**config.mk**
```make
export PLATFORM = asap7
export DESIGN_NAME = memory_initiator
export DESIGN_NICKNAME = d
export VERILOG_FILES = /design/src/rtl/memory_initiator.sv
export SDC_FILE = /design/constraint.sdc
export NUM_CORES = 1
export LEC_CHECK = 0
export ABC_AREA = 1
export BUFFER_PORTS_ARGS = -buffer_cell BUFx2_ASAP7_75t_R
export CAP_MARGIN = 0
export CORE_UTILIZATION = 35
export CORNER = WC
export CTS_BUF_LIST = BUFx8_ASAP7_75t_R
export DETAILED_ROUTE_END_ITERATION = 6
export HOLD_SLACK_MARGIN = 6.0
export MAX_ROUTING_LAYER = M5
export PLACE_DENSITY = 0.7
export SETUP_SLACK_MARGIN = 2.0
export SLEW_MARGIN = 10
export SYNTH_ARGS = -nofsm -noshare
export SYNTH_HDL_FRONTEND = slang
export SYNTH_SLANG_ARGS = --single-unit
export TNS_END_PERCENT = 1
```
**constraint.sdc**
```tcl
# times in ps, capacitances in fF
create_clock -name memory_clk -period 510 [get_ports memory_clk]
set_input_delay 102 -clock memory_clk [delete_from_list [all_inputs] [get_ports memory_clk]]
set_output_delay 102 -clock memory_clk [all_outputs]
set_load 0.5 [all_outputs]
```
**src/rtl/memory_initiator.sv**
```systemverilog
// Request-side master for a single-port memory: turns valid/ready commands into
// one-cycle memory strobes and returns read data (or a timeout error) on a response port.
module memory_initiator #(
  parameter int DATA_WIDTH = 32,
  parameter int ADDR_WIDTH = 4,
  parameter int TIMEOUT    = 8
) (
  input  logic                  memory_clk,
  input  logic                  memory_rst,
  input  logic                  req_valid,
  output logic                  req_ready,
  input  logic                  req_wr,
  input  logic [ADDR_WIDTH-1:0] req_addr,
  input  logic [DATA_WIDTH-1:0] req_wdata,
  output logic                  rsp_valid,
  input  logic                  rsp_ready,
  output logic [DATA_WIDTH-1:0] rsp_data,
  output logic [ADDR_WIDTH-1:0] rsp_addr,
  output logic                  rsp_err,
  output logic                  memory_en,
  output logic                  memory_wr,
  output logic [ADDR_WIDTH-1:0] memory_addr,
  output logic [DATA_WIDTH-1:0] memory_data_in,
  input  logic                  memory_vld_out,
  input  logic [DATA_WIDTH-1:0] memory_data_out
);

  localparam int CNT_W = $clog2(TIMEOUT);
  localparam logic [CNT_W-1:0] CNT_LAST = CNT_W'(TIMEOUT - 1);

  typedef enum logic [1:0] {IDLE, ISSUE, WAIT_RD, RESP} state_t;

  state_t                state_q, state_d;
  logic [ADDR_WIDTH-1:0] addr_q, addr_d;
  logic [CNT_W-1:0]      cnt_q, cnt_d;
  logic                  mem_en_q, mem_en_d;
  logic                  mem_wr_q, mem_wr_d;
  logic [ADDR_WIDTH-1:0] mem_addr_q, mem_addr_d;
  logic [DATA_WIDTH-1:0] mem_data_q, mem_data_d;
  logic                  rsp_valid_q, rsp_valid_d;
  logic [DATA_WIDTH-1:0] rsp_data_q, rsp_data_d;
  logic [ADDR_WIDTH-1:0] rsp_addr_q, rsp_addr_d;
  logic                  rsp_err_q, rsp_err_d;

  // Memory-side outputs are registered from the accept decision, so the ISSUE
  // cycle is exactly the cycle in which memory_en is high.
  always_comb begin
    state_d     = state_q;
    addr_d      = addr_q;
    cnt_d       = cnt_q;
    mem_en_d    = 1'b0;
    mem_wr_d    = 1'b0;
    mem_addr_d  = '0;
    mem_data_d  = '0;
    rsp_valid_d = rsp_valid_q;
    rsp_data_d  = rsp_data_q;
    rsp_addr_d  = rsp_addr_q;
    rsp_err_d   = rsp_err_q;

    case (state_q)
      IDLE: begin
        if (req_valid) begin
          addr_d     = req_addr;
          mem_en_d   = 1'b1;
          mem_wr_d   = req_wr;
          mem_addr_d = req_addr;
          mem_data_d = req_wr ? req_wdata : '0;
          state_d    = ISSUE;
        end
      end
      ISSUE: begin
        cnt_d   = '0;
        state_d = mem_wr_q ? IDLE : WAIT_RD;
      end
      WAIT_RD: begin
        cnt_d = cnt_q + CNT_W'(1);
        if (memory_vld_out) begin
          rsp_data_d  = memory_data_out;
          rsp_err_d   = 1'b0;
          rsp_addr_d  = addr_q;
          rsp_valid_d = 1'b1;
          state_d     = RESP;
        end else if (cnt_q == CNT_LAST) begin
          rsp_data_d  = '0;
          rsp_err_d   = 1'b1;
          rsp_addr_d  = addr_q;
          rsp_valid_d = 1'b1;
          state_d     = RESP;
        end
      end
      RESP: begin
        if (rsp_ready) begin
          rsp_valid_d = 1'b0;
          state_d     = IDLE;
        end
      end
      default: state_d = IDLE;
    endcase
  end

  always_ff @(posedge memory_clk or negedge memory_rst) begin
    if (!memory_rst) begin
      state_q     <= IDLE;
      addr_q      <= '0;
      cnt_q       <= '0;
      mem_en_q    <= 1'b0;
      mem_wr_q    <= 1'b0;
      mem_addr_q  <= '0;
      mem_data_q  <= '0;
      rsp_valid_q <= 1'b0;
      rsp_data_q  <= '0;
      rsp_addr_q  <= '0;
      rsp_err_q   <= 1'b0;
    end else begin
      state_q     <= state_d;
      addr_q      <= addr_d;
      cnt_q       <= cnt_d;
      mem_en_q    <= mem_en_d;
      mem_wr_q    <= mem_wr_d;
      mem_addr_q  <= mem_addr_d;
      mem_data_q  <= mem_data_d;
      rsp_valid_q <= rsp_valid_d;
      rsp_data_q  <= rsp_data_d;
      rsp_addr_q  <= rsp_addr_d;
      rsp_err_q   <= rsp_err_d;
    end
  end

  // Gate with reset so ready drops the moment reset asserts.
  assign req_ready      = (state_q == IDLE) & memory_rst;
  assign rsp_valid      = rsp_valid_q;
  assign rsp_data       = rsp_data_q;
  assign rsp_addr       = rsp_addr_q;
  assign rsp_err        = rsp_err_q;
  assign memory_en      = mem_en_q;
  assign memory_wr      = mem_wr_q;
  assign memory_addr    = mem_addr_q;
  assign memory_data_in = mem_data_q;

endmodule
```
==> key figures, run 1 <==
Status
  – Status: complete, no violations

Timing
  – Worst-Margin Slew: 213 ps
  – Clk_skew: 4.15 ps
  – Tcrit/Tclk final: 87.9%
  – Final Hold Fails: 0
  – Fin crit period: 448 ps
  – RSZ-0062 raised after global routing: false
  – Setup TNS: 0 ps
  – Fmax: 2230 MHz
  – Final setup vio count: 0
  – Slew HR: 33.4%
  – Final max-slew violation count: 0

Global routing
  – Largest net degree at the start of global routing: 48
  – Total GRT Usage: 9.12%
  – GR Overflow Total: 0
  – Vias in the first global route: 3585
  – First-pass GRT wire length: 1.72 mm

Critical path
  – Buf/Inv on CP: 2
  – Reg2Reg Launch Point: state_q[0]$_DFFE_PN0P_
  – Worst Reg-to-Reg Cells: 6
  – CP arrival: 496 ps
  – Worst-path cell chain: INVx5, NOR2x2, NAND2x2, NAND2x2, INVx4, AO21x1
  – Worst Setup End Kind: flop
  – CP max-delay cell: DFFASRHQNx1
  – Critical path startpoint category: flop
  – Worst Path Required: 558 ps
  – CP peak stage delay: 146 ps
  – CP max FO: 33
  – CP Class: reg2reg
  – Crit path max-delay family: flip-flops
  – Worst setup startpoint: state_q[0]$_DFFE_PN0P_
  – R2r setup slk: 62 ps
  – Worst Setup EP: rsp_data[25]$_DFFE_PN0P_
  – Crit Reg-Reg Endpoint: rsp_data[25]$_DFFE_PN0P_
  – CP most frequent cell: NAND2x2
  – Worst path depth: 6

Finish
  – Fin util: 48.4%
  – # diodes: 0
  – Area grow syn2layout: 34.6%
  – Share of cells above drive strength 1: 32.3%
  – Finished Layout Cells: 663
  – Nets: 644
  – Post-route cell area: 69.5 sq um
  – Commonest non-fill, non-tap cells in the layout: BUFx2 (152), INVx1 (86), DFFASRHQNx1 (85), TIEHIx1 (85), AND3x1 (66)
  – Commonest non-fill, non-tap cell in the layout: BUFx2

Power and ir drop
  – Worst vdd ir: 1.54 mV
  – Static leakage: 652 nW
  – Total Power: 0.000513 W
  – PD cells: 7370 nW/um^2

Floorplanning
  – Row count: 44
  – Die Wd: 14.1 um
  – Starting density of the core: 35.9%
  – Die Span Y: 14.1 um
  – I/O pin count: 151
  – Die footprint: 200 sq um
  – Core ar.: 144 sq um

Yosys
  – Post-synth top area share: 62.4%
  – Top cells by area, synth: DFFASRHQNx1 (62%), AND3x1 (11%), INVx1 (7.2%)
  – Flops & latches, synth: 85
  – Post-Synthesis Cells: 337
  – YS warnings: 1
  – Syn_area_per_cell: 0.153 sq um
  – Post-synth cell types: 22
  – Area of the mapped netlist: 51.6 sq um
  – Most area-hungry cell type in the Yosys netlist: DFFASRHQNx1
  – Post-synthesis sequential area ratio: 62.4%

Drt
  – Max layer used: M5
  – M2 WL: 397 um
  – # DRC: 0
  – M4 WL post-DR: 193 um
  – Via density: 5.47
  – Total number of vias: 3627
  – Routed WL per cell: 1.67 um
  – Routed WL: 1.11 mm
  – Routed wl M3: 469 um
  – Drt first pass iters: 3
  – Iter 0 DRT Violations: 121
  – Final ANT Viol Nets: 0

Clocking
  – H-tree Lvls: 3
  – CTS tree: done
  – CTS max path bufs: 2
  – Clock slew at reported path FFs: 25 ps
  – Post_cts resized: 0
  – Clock insertion delay at the later pin of the skew report: 76 ps
  – # clock sinks: 85
  – Root Buffer Master: BUFx8
  – # hold bufs at CTS: 0
  – Postcts setup bufs: 0
  – TritonCTS Buffers: 9

Placed design
  – Placed cells: 647
  – Final HPWL DP: 870 um
  – Gp weighted congestion: 0.625
  – Post-Place Cell Area: 67.4 sq um
  – Port bufs: 150

Job
  – Max Cap Viol: 0

Min path
  – HP Class: in2async
[cell families (layout without fill, tap and decap cells)]
family                 Yosys count  count (layout)  share of synthesized area (%)
AOI/OAI and AO/OA               50              50                           9.06
buffers and inverters          106             260                           11.5
DFF                             85              85                           62.4
other                            1              85                         0.0847
and+or+nand+nor                 95              95                           17.0
[worst min path at each step]
stage | depth (start not counted) | from | slack, ps | to
floorplan | 0 | memory_rst | 74 | addr_q[0]$_DFFE_PN0P_
global route | 1 | memory_rst | 26 | rsp_data[13]$_DFFE_PN0P_
CTS | 1 | memory_rst | 29 | rsp_data[13]$_DFFE_PN0P_
detailed placement | 1 | rsp_addr[3]$_DFFE_PN0P_ | 83 | rsp_addr[3]$_DFFE_PN0P_
finish | 1 | memory_rst | 31 | rsp_data[13]$_DFFE_PN0P_
global placement | 1 | rsp_addr[0]$_DFFE_PN0P_ | 84 | rsp_addr[0]$_DFFE_PN0P_
[metrics by stage]
step | hold WS [ps] | setup slack, ps
6_report | 31.3 | 61.6
5_1_grt | 25.7 | 43.5
4_1_cts | 28.9 | 62.6
3_5_place_dp | 83.2 | 64.1
3_3_place_gp | 83.5 | 71.2
2_1_floorplan | 73.8 | 136
[layout make-up]
cell class | count | area, sq um
Clock inverter | 7 | 0.510
Clock buffer | 9 | 1.57
Tap cell | 88 | 2.57
Tie cell | 85 | 3.72
Inverter | 88 | 3.99
Sequential cell | 85 | 32.2
Timing Repair Buffer | 156 | 11.5
Multi-Input combinational cell | 145 | 13.5
Fill cell | 766 | 74.2
[power breakdown]
part           internal, W  leakage, nW  switching [W]  total (W)
clock            0.0000511         37.1      0.0000543   0.000106
combinational    0.0000950          438      0.0000987   0.000194
sequential        0.000191          176      0.0000219   0.000213
total             0.000337          652       0.000175   0.000513
[registers in the layout, summed over array words and instances, names as in the netlist]
signal          flops
addr_q              4
cnt_q               3
memory_addr         4
memory_data_in     32
memory_en           1
memory_wr           1
rsp_addr            4
rsp_data           32
rsp_err             1
rsp_valid           1
state_q             2
[cell usage after synthesis, drive strengths merged]
cell / n
AND2: 6
OAI21: 6
INV: 88
AOI21: 3
NOR3: 3
AND3: 66
AO21: 38
DFFASRHQN: 85
NOR2: 7
BUF: 18
TIEHI: 1
OA21: 3
NAND2: 10
OR3: 2
NAND3: 1
[layer usage]
metal	track usage (%)	vias up
M4	5.54	67
M7	-	-
M1	-	1410
M2	14.7	1904
M6	-	0
M3	11.8	246
M5	3.01	0
Note: power is estimated with default switching activity, not from simulation.
==> inputs of run 2 (changes only) <==
Settings changed: CORE_UTILIZATION 35 to 40, PLACE_DENSITY 0.7 to 0.76.
==> run 2 against run 1 <==
Effect of this change: flip-flop and latch count unchanged; wire length up 1.6%; clock skew up 0.32 ps; design area up 0.55%; total power up 0.40%; combinational power about the same; register-to-register slack worse by 10 ps; critical path depth unchanged; first-iteration DRC count down 40%; largest cell class unchanged.
==> key figures, run 2 (synthesis gave the netlist of run 1 again) <==
Placed design
  – Gp weighted congestion: 0.628 (was 0.625)
  – Setup WS pre-CTS: 56.8 ps (was 64.1 ps)
  – Placed cells: 641 (was 647)
  – Final HPWL DP: 862 um (was 870 um)
  – Port bufs: 150 (unchanged)

Power and ir drop
  – PD cells: 7360 nW/um^2 (was 7370 nW/um^2)
  – Static leakage: 664 nW (was 652 nW)
  – Comb pwr share: 38.0% (was 37.9%)
  – Worst vdd ir: 4.36 mV (was 1.54 mV)
  – Cell internal pwr: 0.000338 W (was 0.000337 W)
  – Switching power: 0.000176 W (was 0.000175 W)
  – Net Sw Frac: 34.2% (was 34.1%)
  – Seq pwr share: 41.5% (about the same)
  – Clock power frac: 20.5% (was 20.6%)

Timing
  – Tcrit/Tclk final: 89.9% (was 87.9%)
  – Final setup vio count: 0 (unchanged)
  – Final max-slew violation count: 0 (unchanged)
  – Final Hold Fails: 0 (unchanged)
  – Final worst slack: 51.5 ps (was 61.6 ps)
  – Hold WS: 20.9 ps (was 31.3 ps)
  – Worst-Margin Slew: 178 ps (was 213 ps)
  – Slew HR: 44.2% (was 33.4%)
  – RSZ-0062 raised after global routing: false (unchanged)
  – Fmax: 2180 MHz (was 2230 MHz)
  – Clk_skew: 4.47 ps (was 4.15 ps)
  – Setup TNS: 0 ps (unchanged)
  – Fin crit period: 458 ps (was 448 ps)

Global routing
  – First-pass GRT wire length: 1.77 mm (was 1.72 mm)
  – Total GRT Usage: 10.3% (was 9.12%)
  – Largest net degree at the start of global routing: 59 (was 48)
  – GR Overflow Total: 0 (unchanged)
  – Vias in the first global route: 3599 (was 3585)

Finish
  – Area grow syn2layout: 35.3% (was 34.6%)
  – Finished Layout Cells: 659 (was 663)
  – Layout fillers: 660 (was 766)
  – Share of cells above drive strength 1: 32.6% (was 32.3%)
  – Commonest non-fill, non-tap cell in the layout: BUFx2 (unchanged)
  – Commonest non-fill, non-tap cells in the layout: BUFx2 (152), INVx1 (86), DFFASRHQNx1 (85), TIEHIx1 (85), AND3x1 (66) (unchanged)
  – Nets: 646 (was 644)
  – # diodes: 0 (unchanged)

Clocking
  – Post_cts resized: 0 (unchanged)
  – # clock sinks: 85 (unchanged)
  – # hold bufs at CTS: 0 (unchanged)
  – CTS max path bufs: 2 (unchanged)
  – Clock slew at reported path FFs: 26 ps (was 25 ps)
  – H-tree Lvls: 3 (unchanged)
  – Clock insertion delay at the later pin of the skew report: 77 ps (was 76 ps)
  – TritonCTS Buffers: 9 (unchanged)
  – Postcts setup bufs: 0 (unchanged)
  – Root Buffer Master: BUFx8 (unchanged)
  – CTS tree: done (unchanged)

Critical path
  – Critical path startpoint category: flop (unchanged)
  – CP arrival: 505 ps (was 496 ps)
  – Worst Path Required: 557 ps (was 558 ps)
  – CP max FO: 33 (unchanged)
  – Worst Setup End Kind: flop (unchanged)
  – CP Class: reg2reg (unchanged)

Floorplanning
  – Die footprint: 179 sq um (was 200 sq um)
  – Die Span Y: 13.4 um (was 14.1 um)
  – I/O pin count: 151 (unchanged)
  – Starting density of the core: 41.3% (was 35.9%)
  – Row count: 41 (was 44)
  – Die Wd: 13.4 um (was 14.1 um)
  – Core ar.: 125 sq um (was 144 sq um)

Drt
  – Drt first pass iters: 4 (was 3)
  – Total number of vias: 3794 (was 3627)
  – # DRC: 0 (unchanged)
  – Final ANT Viol Nets: 0 (unchanged)
  – Routed WL: 1.13 mm (was 1.11 mm)
  – Via density: 5.76 (was 5.47)
  – Iter 0 DRT Violations: 73 (was 121)
  – Routed WL per cell: 1.71 um (was 1.67 um)

Min path
  – HP Class: in2async (unchanged)

Job
  – Max Cap Viol: 0 (unchanged)

Status
  – Status: complete, no violations (unchanged)
run 2: cell type report:
| cell class | count | area [sq um] | area share [%] |
|---|---|---|---|
| Sequential cell | 85 | 32.2 | 46.1 |
| Clock inverter | 7 | 0.510 | 0.730 |
| Inverter | 88 | 3.99 | 5.72 |
| Tap cell | 82 | 2.39 | 3.42 |
| Timing Repair Buffer | 158 | 12.0 | 17.2 |
| Multi-Input combinational cell | 145 | 13.5 | 19.3 |
| Clock buffer | 9 | 1.57 | 2.25 |
| Tie cell | 85 | 3.72 | 5.32 |
run 2: critical path: stages (launching register included):
cell,delay [ps]
DFFASRHQNx1,146
INVx5,35
NOR2x2,45
NAND2x2,48
NAND2x2,43
INVx4,57
AO21x1,41
run 2: power by group through the flow:
stage	Sequential (W)	Combinational, W	Clock, W
after floorplan	0.000210	0.000146	0
after global placement	0.000216	0.000193	0
after detailed placement	0.000217	0.000196	0
after CTS	0.000214	0.000197	0.000107
after global routing	0.000216	0.000209	0.000112
final	0.000213	0.000196	0.000106
run 2: metrics by stage:
stage / total power (W) / area, sq um / util [%]
after global placement: 0.000409 / 67.3 / 53.9
after detailed placement: 0.000413 / 67.3 / 53.9
after CTS: 0.000518 / 69.4 / 55.5
after floorplan: 0.000356 / 55.3 / -
after global routing: 0.000537 / 69.9 / 55.9
final: 0.000515 / 69.9 / 55.9
run 2: path summary, 6_finish.rpt:
kind                       cells after the start                           to  slack [ps]                    start
max                                            6     rsp_data[23]$_DFFE_PN0P_          52   state_q[0]$_DFFE_PN0P_
min                                            1     rsp_data[20]$_DFFE_PN0P_          21               memory_rst
max reg2reg                                    6     rsp_data[23]$_DFFE_PN0P_          52   state_q[0]$_DFFE_PN0P_
min reg2reg                                    1      rsp_addr[0]$_DFFE_PN0P_          83  rsp_addr[0]$_DFFE_PN0P_
max in group asynchronous                      4  memory_data_in[2]$_DFF_PN0_         293               memory_rst
min in group memory_clk                        2  memory_data_in[3]$_DFF_PN0_          45             req_wdata[3]
run 2: routing by layer:
layer,GRT usage (%),wire [um],vias up
M1,-,-,1414
M2,17.4,406,1999
M3,13.3,484,319
M4,5.59,191,62
M5,3.41,44,0
M6,-,0,0
M7,-,0,-
==> inputs of run 3 (changes only) <==
Settings changed: PLACE_DENSITY 0.76 to 0.64.
==> run 3 against run 2 <==
Effect of this change: die area did not move; sequential share of layout area rose by 0.32 points; critical path type unchanged; wire length fell by 0.98%; register-to-register slack improved by 24 ps; clock skew fell by 0.13 ps; worst setup slack improved by 24 ps; fmax rose by 5.5%; count of clock-buffer cells in the layout rose by 1; total power rose by 0.57%.
==> key figures, run 3 (synthesis gave the netlist of run 1 again) <==
Critical path
  – Worst-path cell chain: INVx4, NAND2x1, NOR2x1, INVx1, NAND2x2, INVx4, AO21x1 (was INVx5, NOR2x2, NAND2x2, NAND2x2, INVx4, AO21x1)
  – Worst Reg-to-Reg Cells: 7 (was 6)
  – Worst Path Required: 558 ps (was 557 ps)
  – CP most frequent cell: INVx4 (was NAND2x2)
  – Buf/Inv on CP: 3 (was 2)
  – Worst Setup End Kind: flop (unchanged)
  – Critical path startpoint category: flop (unchanged)
  – CP Class: reg2reg (unchanged)
  – CP max FO: 33 (unchanged)
  – CP peak stage delay: 146 ps (about the same)
  – CP max-delay cell: DFFASRHQNx1 (unchanged)
  – CP arrival: 482 ps (was 505 ps)
  – Worst path depth: 7 (was 6)
  – Crit path max-delay family: flip-flops (unchanged)

Clocking
  – Root Buffer Master: BUFx8 (unchanged)
  – Clock slew at reported path FFs: 25 ps (was 26 ps)
  – Post_cts resized: 0 (unchanged)
  – CTS max path bufs: 2 (unchanged)
  – # clock sinks: 85 (unchanged)
  – TritonCTS Buffers: 9 (unchanged)
  – H-tree Lvls: 3 (unchanged)
  – Postcts setup bufs: 0 (unchanged)
  – # hold bufs at CTS: 0 (unchanged)
  – Clock insertion delay at the later pin of the skew report: 76 ps (was 77 ps)
  – CTS tree: done (unchanged)

Global routing
  – Total GRT Usage: 10.1% (was 10.3%)
  – GR Overflow Total: 0 (unchanged)
  – First-pass GRT wire length: 1.73 mm (was 1.77 mm)
  – Vias in the first global route: 3616 (was 3599)
  – Largest net degree at the start of global routing: 85 (was 59)

Floorplanning
  – I/O pin count: 151 (unchanged)
  – Die footprint: 179 sq um (unchanged)
  – Die Span Y: 13.4 um (unchanged)
  – Core ar.: 125 sq um (unchanged)
  – Row count: 41 (unchanged)
  – Die Wd: 13.4 um (unchanged)
  – Starting density of the core: 41.3% (unchanged)

Power and ir drop
  – Seq pwr share: 41.4% (was 41.5%)
  – Worst vdd ir: 4.44 mV (was 4.36 mV)
  – Cell internal pwr: 0.000342 W (was 0.000338 W)
  – Clock power frac: 21.3% (was 20.5%)
  – Static leakage: 654 nW (was 664 nW)
  – PD cells: 7460 nW/um^2 (was 7360 nW/um^2)
  – Switching power: 0.000175 W (was 0.000176 W)
  – Net Sw Frac: 33.8% (was 34.2%)
  – Comb pwr share: 37.4% (was 38.0%)

Drt
  – Iter 0 DRT Violations: 61 (was 73)
  – M4 WL post-DR: 176 um (was 191 um)
  – Routed WL: 1.12 mm (was 1.13 mm)
  – Max layer used: M5 (unchanged)
  – Total number of vias: 3795 (was 3794)
  – # DRC: 0 (unchanged)
  – M2 WL: 404 um (was 406 um)
  – Routed wl M3: 477 um (was 484 um)
  – Routed WL per cell: 1.70 um (was 1.71 um)
  – Final ANT Viol Nets: 0 (unchanged)
  – Drt first pass iters: 4 (unchanged)
  – Via density: 5.79 (was 5.76)

Timing
  – Clk_skew: 4.34 ps (was 4.47 ps)
  – Setup TNS: 0 ps (unchanged)
  – Final setup vio count: 0 (unchanged)
  – Final Hold Fails: 0 (unchanged)
  – Worst-Margin Slew: 257 ps (was 178 ps)
  – Final worst slack: 75.5 ps (was 51.5 ps)
  – Final max-slew violation count: 0 (unchanged)
  – RSZ-0062 raised after global routing: false (unchanged)
  – Fmax: 2300 MHz (was 2180 MHz)
  – Fin crit period: 435 ps (was 458 ps)
  – Slew HR: 19.6% (was 44.2%)
  – Tcrit/Tclk final: 85.2% (was 89.9%)

Status
  – Status: complete, no violations (unchanged)

Finish
  – Nets: 643 (was 646)
  – Share of cells above drive strength 1: 32.4% (was 32.6%)
  – Commonest non-fill, non-tap cells in the layout: BUFx2 (151), INVx1 (85), DFFASRHQNx1 (85), TIEHIx1 (85), AND3x1 (66) (was BUFx2 (152), INVx1 (86), DFFASRHQNx1 (85), TIEHIx1 (85), AND3x1 (66))
  – Area grow syn2layout: 34.4% (was 35.3%)
  – Commonest non-fill, non-tap cell in the layout: BUFx2 (unchanged)
  – # diodes: 0 (unchanged)

Min path
  – HP Class: in2async (unchanged)

Placed design
  – Final HPWL DP: 827 um (was 862 um)
  – Port bufs: 150 (unchanged)
  – Setup WS pre-CTS: 80.0 ps (was 56.8 ps)
  – Gp weighted congestion: 0.613 (was 0.628)

Job
  – Max Cap Viol: 0 (unchanged)
## run 3: final timing paths
| kind | slack (ps) | end | startpoint |
|---|---|---|---|
| worst min register to register | 84 | rsp_addr[2]$_DFFE_PN0P_ | rsp_addr[2]$_DFFE_PN0P_ |
| worst max register to register | 75 | rsp_data[22]$_DFFE_PN0P_ | state_q[1]$_DFFE_PN0P_ |
| max in group asynchronous | 326 | rsp_addr[2]$_DFFE_PN0P_ | memory_rst |
| worst min-delay path | 20 | rsp_data[17]$_DFFE_PN0P_ | memory_rst |
| min in group memory_clk | 46 | memory_data_in[8]$_DFF_PN0_ | req_wdata[8] |
| worst max-delay path | 75 | rsp_data[22]$_DFFE_PN0P_ | state_q[1]$_DFFE_PN0P_ |
## run 3: power by group through the flow
stage	registers [W]	clock network, W	logic, W
4_1_cts	0.000214	0.000112	0.000196
6_report	0.000214	0.000110	0.000193
5_1_grt	0.000217	0.000117	0.000207
2_1_floorplan	0.000210	0	0.000146
3_5_place_dp	0.000218	0	0.000195
3_3_place_gp	0.000217	0	0.000192
## run 3: final cells by class
cell class / count / area [sq um]
fill: 703 / 55.5
sequential: 85 / 32.2
multi-input combinational: 145 / 13.5
timing repair buffer: 155 / 11.4
inverter: 88 / 3.99
tie: 85 / 3.72
tap: 82 / 2.39
clock buffer: 10 / 1.75
clock inverter: 6 / 0.452
## run 3: stage by stage
| stage | util (%) | hold slack [ps] | area [sq um] | total power (W) | cells |
|---|---|---|---|---|---|
| after floorplan | - | 73.8 | 55.3 | 0.000356 | 421 |
| after global placement | 53.8 | 83.9 | 67.2 | 0.000409 | 640 |
| after detailed placement | 53.8 | 84.3 | 67.2 | 0.000413 | 640 |
| after CTS | 55.6 | 17.9 | 69.4 | 0.000522 | 656 |
| after global routing | 55.6 | 15.2 | 69.4 | 0.000541 | 656 |
| final | 55.6 | 20.1 | 69.4 | 0.000518 | 656 |
## run 3: worst reg2reg max path, delay by kind of cell, from the launching register on
kind	cells	stage delay, ps
and+or+nand+nor	3	93
DFF	1	146
buffers and inverters	3	119
AOI/OAI and AO/OA	1	48
## run 3: routing by layer
metal / global-route usage (%) / up-vias
M7: - / -
M6: - / 0
M5: 3.66 / 0
M4: 5.33 / 69
M3: 13.1 / 315
M2: 16.7 / 2003
M1: - / 1408
